`config.mk`:
```
export PLATFORM = ihp-sg13g2
export DESIGN_NAME = fetch_queue
export DESIGN_NICKNAME = d
export VERILOG_FILES = /design/src/rtl/fetch_queue.sv
export SDC_FILE = /design/constraint.sdc
export NUM_CORES = 1
export LEC_CHECK = 0
export ABC_AREA = 1
export BUFFER_PORTS_ARGS = -buffer_cell sg13g2_buf_2
export CORE_UTILIZATION = 35
export DETAILED_ROUTE_END_ITERATION = 12
export GPL_TIMING_DRIVEN = 0
export PLACE_DENSITY_LB_ADDON = 0.15
export SYNTH_ARGS = -nofsm -noshare
export SYNTH_HDL_FRONTEND = slang
export SYNTH_SLANG_ARGS = --single-unit
export TNS_END_PERCENT = 1
```
`constraint.sdc`:
```
create_clock -name clk -period 3 [get_ports clk]
set_input_delay 0.45 -clock clk [delete_from_list [all_inputs] [get_ports clk]]
set_output_delay 0.45 -clock clk [all_outputs]
set_load 0.005 [all_outputs]
```
`src/rtl/fetch_queue.sv`:
```
// Instruction fetch stage with a small circular queue between fetch and decode.
// A redirect flushes the queue and reloads the PC in the same cycle.
module fetch_queue #(
  parameter int unsigned   N        = 64,
  parameter int unsigned   DEPTH    = 4,
  parameter logic [N-1:0]  RESET_PC = '0,
  parameter int unsigned   INC      = 4
) (
  input  logic                   clk,
  input  logic                   reset,
  input  logic                   PCSrc_F,
  input  logic [N-1:0]           PCBranch_F,
  output logic [N-1:0]           imem_addr_F,
  output logic                   imem_req_F,
  input  logic [31:0]            imem_rdata_F,
  output logic [31:0]            instr_D,
  output logic [N-1:0]           pc_D,
  output logic                   valid_D,
  input  logic                   ready_D,
  output logic [$clog2(DEPTH):0] count
);

  localparam int unsigned   AW       = $clog2(DEPTH);
  localparam int unsigned   CW       = AW + 1;
  localparam logic [CW-1:0] FULL_CNT = CW'(DEPTH);
  localparam logic [N-1:0]  INC_N    = N'(INC);
  localparam logic [AW-1:0] PTR_ONE  = AW'(1);
  localparam logic [CW-1:0] CNT_ONE  = CW'(1);

  logic [N-1:0]  pc_q, pc_d;
  logic [AW-1:0] head_q, head_d;
  logic [AW-1:0] tail_q, tail_d;
  logic [CW-1:0] count_q, count_d;

  logic [N-1:0]  pc_mem    [DEPTH];
  logic [31:0]   instr_mem [DEPTH];

  logic full;
  logic push;
  logic pop;

  assign full        = (count_q == FULL_CNT);
  assign valid_D     = (count_q != '0);
  assign imem_req_F  = !PCSrc_F && !full;
  assign push        = imem_req_F;
  assign pop         = valid_D && ready_D && !PCSrc_F;

  assign imem_addr_F = pc_q;
  assign count       = count_q;
  assign instr_D     = instr_mem[head_q];
  assign pc_D        = pc_mem[head_q];

  always_comb begin
    pc_d    = pc_q;
    head_d  = head_q;
    tail_d  = tail_q;
    count_d = count_q;
    if (PCSrc_F) begin
      // Flush by collapsing head onto tail; stale entries are simply overwritten later.
      pc_d    = PCBranch_F;
      head_d  = tail_q;
      count_d = '0;
    end else begin
      if (push) begin
        pc_d   = pc_q + INC_N;
        tail_d = tail_q + PTR_ONE;
      end
      if (pop) begin
        head_d = head_q + PTR_ONE;
      end
      case ({push, pop})
        2'b10:   count_d = count_q + CNT_ONE;
        2'b01:   count_d = count_q - CNT_ONE;
        default: count_d = count_q;
      endcase
    end
  end

  always_ff @(posedge clk or negedge reset) begin
    if (!reset) begin
      pc_q    <= RESET_PC;
      head_q  <= '0;
      tail_q  <= '0;
      count_q <= '0;
    end else begin
      pc_q    <= pc_d;
      head_q  <= head_d;
      tail_q  <= tail_d;
      count_q <= count_d;
    end
  end

  // Entry storage carries no reset; it is only observed while valid_D is high.
  always_ff @(posedge clk) begin
    if (push) begin
      pc_mem[tail_q]    <= pc_q;
      instr_mem[tail_q] <= imem_rdata_F;
    end
  end

endmodule
```
### Word level (Yosys, flattened, before mapping)

Memory sizes are Yosys's and may differ from the RTL's.
Cells that the tools add are included.

* add/subtract/negate cells: 5
* shift operators: 0
* magnitude comparators: 0
* eq/ne operators: 3
* bitwise logic cells: 1
* multiply operators: 0
* divide/modulo/power cells: 0
* reductions and logical operators: 10
* muxes and demuxes: 8

Operator list (number)
* $mux W64: 2
* $add A64 B3 Y64 const B: 1
* $pmux W3 S2: 1
* $reduce_bool A3 Y1: 2
* $add A2 B1 Y2 const B: 2
* $mux W2: 2
* $reduce_bool A2 Y1: 2
* $add A3 B1 Y3 const B: 1
* $eq A3 B3 Y1 const B: 1
* $logic_and A1 B1 Y1: 3
* $mux W3: 1
* $sub A3 B1 Y3 const B: 1
* $eq A2 B1 Y1 const B: 1
* $eq A2 B2 Y1 const B: 1
* $logic_not A1 Y1: 2
* $mux W1: 2
* $reduce_and A2 Y1: 1
* $not A1 Y1: 1

* memory bits (writable): 384
* input port bits: 100
* bits in registers: 71
* memories kept: 2
* ROM bits: 0
* bits in latches: 0

Memory list
* pc_mem: words 4, width 64, rd ports 1, clocked after memory_dff 0, write ports 1, RTL line 35 `logic [N-1:0] pc_mem [DEPTH];`
* instr_mem: words 4, width 32, rd ports 1, clocked after memory_dff 0, write ports 1, RTL line 36 `logic [31:0] instr_mem [DEPTH];`

### Logic depth before layout (Yosys ltp)

Gate-level depths: netlist of run 1.

* depth after elaboration: 6
* mapped depth: 21
* gate-level depth less buffers: 17

### Worst setup path before layout of run 1

No wires, ideal clock.

* kind: reg-to-reg
* from: register pc_q[3] (netlist: imem_addr_F[3])
* to: register pc_q[62] (netlist: imem_addr_F[62])
* required time: 2.882 ns
* arrival time: 2.176 ns
* period minus slack after synthesis: 2.294 ns
* buffers on the path: 4
* slack: 0.706 ns
* library setup time: 0.118 ns
* cell stages (with the launch flop): 21
* path through: dfrbpq_1 > nand2_2 > nor3_2 > nand4_1 > buf_4 > nor3_2 > nand4_1 > buf_4 > nor3_2 > nand4_1 > nor3_2 > nand4_1 > buf_2 > nor3_2 > nand3b_1 > buf_1 > nor2_1 > nand4_1 > a21oi_1 > nand2_1 > nand2_2

* longest elaborated chain between the ends: 3

Ends and longest elaborated chain
* start, declared: RTL line 30 `logic [N-1:0] pc_q, pc_d;`
* start signal, assigned: RTL line 86 `pc_q <= pc_d;`
* $add A64 B3 Y64: RTL line 65 `pc_d = pc_q + INC_N;`
* $mux W64: RTL line 64 `if (push) begin`
* $mux W64: RTL line 58 `if (PCSrc_F) begin`

No other way between the ends. The select of a mux whose other input is x is not followed.
A chain may end at the register's enable or synchronous reset.

### Final worst setup path of run 1

* from: register pc_q[5] (netlist: imem_addr_F[5])
* to: register pc_q[62] (netlist: imem_addr_F[62])

Same word-level chain as after synthesis.

==> impl_results.md, run 1 <==
- Worst-path clk slew: 30 ps
- Nets: 3464
- Largest family of logic cells by synthesized area: compound AO/OA/AOI/OAI gates
- Worst VDD drop: 10420 uV
- CTS Buffer Depth: 3
- Largest net degree at the start of global routing: 17
- PortBufs: 263
- Sink Count: 455
- Final worst slack: 95.80 ps
- Final hold violations: 0
- Worst-Margin Slew: 464.0 ps
- Count leader, synth: nand2_1
- Final period util: 96.81%
- CTS buffer count: 74
- # hold bufs at CTS: 0
- Antenna Cells: 0
- DRT iter0 DRCs: 1362
- Post-synthesis xor/xnor area fraction: 0.8991%
- Final wirelength: 118400 microns
- Worst hold path class: reg -> reg
- Cell accounting for the most synthesized area: dfrbpq_1
- Die Ht: 367.7 microns
- Number of synthesis warnings: 1
- CTS tree: done
- Power Dens Cells: 509.9 nW/um^2
- N_taps: 0
- Worst EP arrival: 3110 ps
- Layout cell share with drive strength beyond 1: 11.36%
- GR Overflow Total: 0
- Status: complete, but fails checks
- Leakage: 4012 nW
- RD Place Congestion: 0.5712
- Mux contribution to synthesized area: 0%
- Initial antenna violation count: 0
- Simple-gate portion of the synthesized area: 16.38%
- Core ar.: 109200 sq um
- R2R setup slack: 100 ps
- Synthesis-stage register bit count: 455
- Vias: 20.07k
- Via-to-Cell Ratio: 5.955
- Fill count: 6657
- FMAX: 344.3 MHz
- Syn avg cell area: 15.86 sq um
- Clock Root Buffer: buf_16
- Crit path kind: reg -> reg
- H-tree Lvls: 4
- Compound-gate portion of the synthesized area: 19.16%
- Row Count: 87
- Design Power: 25.04 mW
- Clock Latency Late Sink: 330 ps
- Worst slew margin: 81.50%
- Area contributors post-synth: dfrbpq_1 58%, nand2_1 13%, o21ai_1 10%
- Netlist Area Pre-Place: 38750 sq um
- CP required: 3200 ps
- GRT Overall Usage: 11.19%
- Drt pass-1 iters: 5
- Sequential area share after synthesis: 57.53%
- Detail Route Antenna Nets: 0
- Number of distinct library cells after synthesis: 24
- Unrepaired setup endpoints after global routing: yes
- First-pass GRT wire length: 168800 microns
- Initial Utilization: 35.48%
- Dpl hpwl: 94040 microns
- Area Growth Syn to Fin: 26.71%
- Vias in the first global route: 20.70k
- Worst Path Max Fanout: 7
- Period minus WS final: 2904 ps
- Fin area: 49100 sq um
- Final setup TNS: 0 ps
- Ports: 265
- Failing checks: fanout limit
- Final-report max-slew violation count: 0
- Synth top area share: 57.53%
- Max-fanout violation count: 1
- Commonest cells in the netlist: 677 x nand2_1, 455 x dfrbpq_1, 440 x o21ai_1
- Fin util: 44.95%
- DRC Markers: 0
- MaxCap Viol Count: 0
- Placed Area: 45240 sq um
- Startpoint type of the worst setup path: flip-flop
- Die area: 135200 sq um
- Wire per inst: 35.14 microns
- Setup WS pre-CTS: -168.1 ps
- Die W: 367.7 microns
- CP endpoint kind: flip-flop
- Setup violators final: 0
- Synth Instances: 2444
- Post-synth top flop: dfrbpq_1
- Layout Skew: 14.85 ps
==> path summary, 6_finish.rpt <==
path,start,endpoint,cells past startpoint
max,imem_addr_F[5],imem_addr_F[62],21
min,instr_mem[3][14],instr_mem[3][14],2
max reg2reg,imem_addr_F[5],imem_addr_F[62],21
min reg2reg,instr_mem[3][14],instr_mem[3][14],2
max in group asynchronous,reset,imem_addr_F[1],5
min in group asynchronous,reset,imem_addr_F[46],3
==> repair_timing <==
action	CTS	global route
gates cloned	0	0
pin swaps	1	13
endpoints found under the setup margin	27	22
resized for setup	3	9
setup buffers	1	15
==> cell type report <==
| class | instances | area [sq um] | area share [%] |
|---|---|---|---|
| tie | 384 | 2787 | 5.676 |
| clock inverter | 1 | 5.443 | 0.01109 |
| sequential | 455 | 22300 | 45.41 |
| clock buffer | 81 | 3674 | 7.483 |
| timing repair buffer | 461 | 3845 | 7.830 |
| multi-input combinational | 1639 | 14150 | 28.81 |
| inverter | 134 | 745.7 | 1.519 |
| buffer | 215 | 1602 | 3.263 |
==> layout by cell type, fill, tap and decap left out, drive strengths merged <==
master / instances
o21ai: 440
nor4: 3
nand4: 18
nand3: 51
inv: 135
xnor2: 24
and2: 2
a22oi: 136
nor2: 31
dfrbpq: 455
nand2: 681
nor3: 26
a21o: 2
tiehi: 384
buf: 757
nand3b: 5
nand2b: 7
a21oi: 213
==> sequential cells by signal, summed over array words and instances (netlist names) <==
register and cells:
imem_addr_F 64, head_q 2, tail_q 2, count 3
pc_mem 256, instr_mem 128
==> layer usage <==
layer | up-vias | track usage (%) | wire (microns)
Metal5 | - | 0 | 177
Metal4 | 14 | 0.1178 | 3455
Metal2 | 9537 | 25.58 | 57640
Metal1 | 10070 | - | -
Metal3 | 447 | 19.56 | 57150
==> report_power, final <==
| part | internal (mW) | total [mW] | switching (mW) |
|---|---|---|---|
| clock | 3.92 | 5.88 | 1.96 |
| combinational | 2.29 | 6.78 | 4.49 |
| sequential | 11.6 | 12.4 | 0.821 |
| total | 17.8 | 25.0 | 7.27 |
==> cell families after synthesis <==
| group | after synthesis |
|---|---|
| other | 1 |
| and+or+nand+nor | 824 |
| AOI/OAI and AO/OA | 791 |
| buffers and inverters | 349 |
| DFF | 455 |
| xor gates and xnor gates | 24 |
==> critical path: stages, from the launching register on <==
cell and delay, ps:
dfrbpq_2 230, inv_2 90, nor3_2 120, nand4_1 120
buf_4 120, nor3_2 120, nand4_1 150, buf_4 140
nor3_2 80, nand4_1 140, buf_4 110, nor3_2 120
nand4_1 110, buf_2 130, nor3_2 190, nand3b_1 130
buf_1 170, nor2_2 160, nand4_1 130, a21oi_1 90
nand2_1 100, nand2_2 40
==> through the flow <==
step | instances | hold slack [ps]
floorplan | 2827 | 268.0
global placement | 3090 | 277.5
detailed placement | 3272 | 281.0
CTS | 3355 | 238.7
global route | 3370 | 240.3
finish | 3370 | 286.6
(Power assumes the default switching activity.)
==> inputs of run 2 (changes only) <==
==> constraint.sdc (replaced) <==
create_clock -name clk -period 3.6 [get_ports clk]
set_input_delay 0.54 -clock clk [delete_from_list [all_inputs] [get_ports clk]]
set_output_delay 0.54 -clock clk [all_outputs]
set_load 0.005 [all_outputs]
==> run 2 against run 1 <==
  * The flow still finishes with violations (fanout limit)
  * Largest cell class unchanged
  * Critical endpoint is now imem_addr_F[61]
  * Sequential cell count unchanged
  * Design area is 0.38% lower
  * Register-to-register slack improved by 340 ps
  * Critical path depth fell by 1
==> impl_results.md, run 2 (synthesis gave the netlist of run 1 again) <==
- Clock Root Buffer: buf_16
- Initial Utilization: 35.48%
- Wire per inst: 35.25 microns
- Clock Latency Late Sink: 330 ps
- Commonest non-fill, non-tap cell in the layout: nand2_1
- Worst-path clk slew: 30 ps
- DRT iter0 DRCs: 1305
- Max-fanout violation count: 1
- Die W: 367.7 microns
- Initial antenna violation count: 0
- Drt pass-1 iters: 5
- Ports: 265
- Worst VDD drop: 8718 uV
- Top reg by flops: pc_mem
- Final hold violations: 0
- Post-cts sizing count: 0
- Die Ht: 367.7 microns
- Vias in the first global route: 20.70k
- Worst-Margin Slew: 485.3 ps
- H-tree Lvls: 4
- Core ar.: 109200 sq um
- Power Dens Cells: 426.5 nW/um^2
- Fin area: 48920 sq um
- Layout cell share with drive strength beyond 1: 11.06%
- # hold bufs at CTS: 0
- Status: complete, but fails checks
- Layout Skew: 14.87 ps
- Placed Area: 45240 sq um
- Max reg flops: 256
- Fill count: 6665
- Worst hold path class: reg -> reg
- First-pass GRT wire length: 168800 microns
- GR Overflow Total: 0
- Leakage: 4020 nW
- CTS tree: done
- Metal2 Usage GRT: 25.57%
- Final-report max-slew violation count: 0
- Die area: 135200 sq um
- Failing checks: fanout limit
- Setup bufs post-CTS: 0
- Worst EP arrival: 3370 ps
- PortBufs: 263
- Area Growth Syn to Fin: 26.23%
- Period minus WS final: 3162 ps
- Unrepaired setup endpoints after global routing: no
- Worst Path Max Fanout: 7
- Nets: 3448
- DRC Markers: 0
- N_taps: 0
- FMAX: 316.2 MHz
- Largest net degree at the start of global routing: 17
- Setup violators final: 0
- Via-to-Cell Ratio: 5.966
- Most frequent cells in the layout: 677 x nand2_1, 455 x dfrbpq_1, 440 x o21ai_1
- Detail Route Antenna Nets: 0
- RD Place Congestion: 0.5712
- Crit path kind: reg -> reg
- Vias: 20.01k
- MaxCap Viol Count: 0
- GRT Overall Usage: 11.19%
- Final setup TNS: 0 ps
- CP required: 3800 ps
- Row Count: 87
- CTS Buffer Depth: 3
- GR Util Metal3: 19.56%
- CP endpoint kind: flip-flop
- Dpl hpwl: 94040 microns
- Gr busiest metal: Metal2
- Metal4 GRT Util: 0.1178%
- Worst slew margin: 80.65%
- Final wirelength: 118200 microns
- Sink Count: 455
- Startpoint type of the worst setup path: flip-flop
- CTS buffer count: 74
- Antenna Cells: 0
- Fin util: 44.78%
- Final period util: 87.84%
[run 2: changes by cell type in the layout (fill, tap and decap cells not counted)]
| cell | change |
|---|---|
| inv_1 | +1 |
| inv_2 | +1 |
| buf_1 | -12 |
| inv_4 | -2 |
| nor2_1 | +1 |
| nor3_2 | -3 |
| nor3_1 | +3 |
| nor2_2 | -1 |
| dfrbpq_2 | -3 |
| dfrbpq_1 | +3 |
| buf_4 | -4 |
[run 2: area by class of cell]
cell class	count	area, sq um	area share (%)
Clock inverter	1	5.443	0.01113
Multi-Input combinational cell	1639	14120	28.87
Timing Repair Buffer	445	3707	7.578
Inverter	134	736.6	1.506
Clock buffer	81	3674	7.511
Sequential cell	455	22290	45.57
Tie cell	384	2787	5.697
Buffer	215	1595	3.260
[run 2: layer usage]
metal	wire length (microns)	up-vias
Metal1	-	10030
Metal2	57150	9506
Metal3	57310	465
Metal4	3729	8
Metal5	50	-
[run 2: metrics by stage]
step | hold WS [ps] | worst slack, ps | instances | power, mW
final | 285.9 | 437.8 | 3354 | 20.86
after global routing | 299.2 | 90.82 | 3354 | 21.88
after CTS | 289.0 | 406.8 | 3354 | 20.91
after detailed placement | 281.0 | 432.0 | 3272 | 16.00
after global placement | 277.5 | 411.2 | 3090 | 15.50
after floorplan | 268.0 | 1306 | 2827 | 12.98
[run 2: worst paths after layout]
path / slack, ps / startpoint / end / cells past startpoint
worst max-delay path: 440 / imem_addr_F[5] / imem_addr_F[61] / 20
worst min-delay path: 290 / pc_mem[2][22] / pc_mem[2][22] / 2
worst max register to register: 440 / imem_addr_F[5] / imem_addr_F[61] / 20
worst min register to register: 290 / pc_mem[2][22] / pc_mem[2][22] / 2
max in group asynchronous: 2060 / reset / imem_addr_F[1] / 5
min in group asynchronous: 940 / reset / imem_addr_F[46] / 3
[run 2: critical path, cell delays in order, from the launching register on]
cell and delay (ps):
dfrbpq_1 280, inv_2 120, nor3_2 130, nand4_1 120, buf_4 130, nor3_2 110
nand4_1 130, buf_4 140, nor3_2 180, nand4_1 140, buf_4 120, nor3_2 100
nand4_1 150, buf_4 130, nor3_1 240, nand4_1 140, buf_1 200, nor3_1 220
nand4_1 130, nand3_1 70, nand2_1 60
[run 2: report_power, final]
group | total [mW] | switching (mW) | internal, mW
clock | 4.90 | 1.63 | 3.27
sequential | 10.3 | 0.683 | 9.63
combinational | 5.65 | 3.75 | 1.90
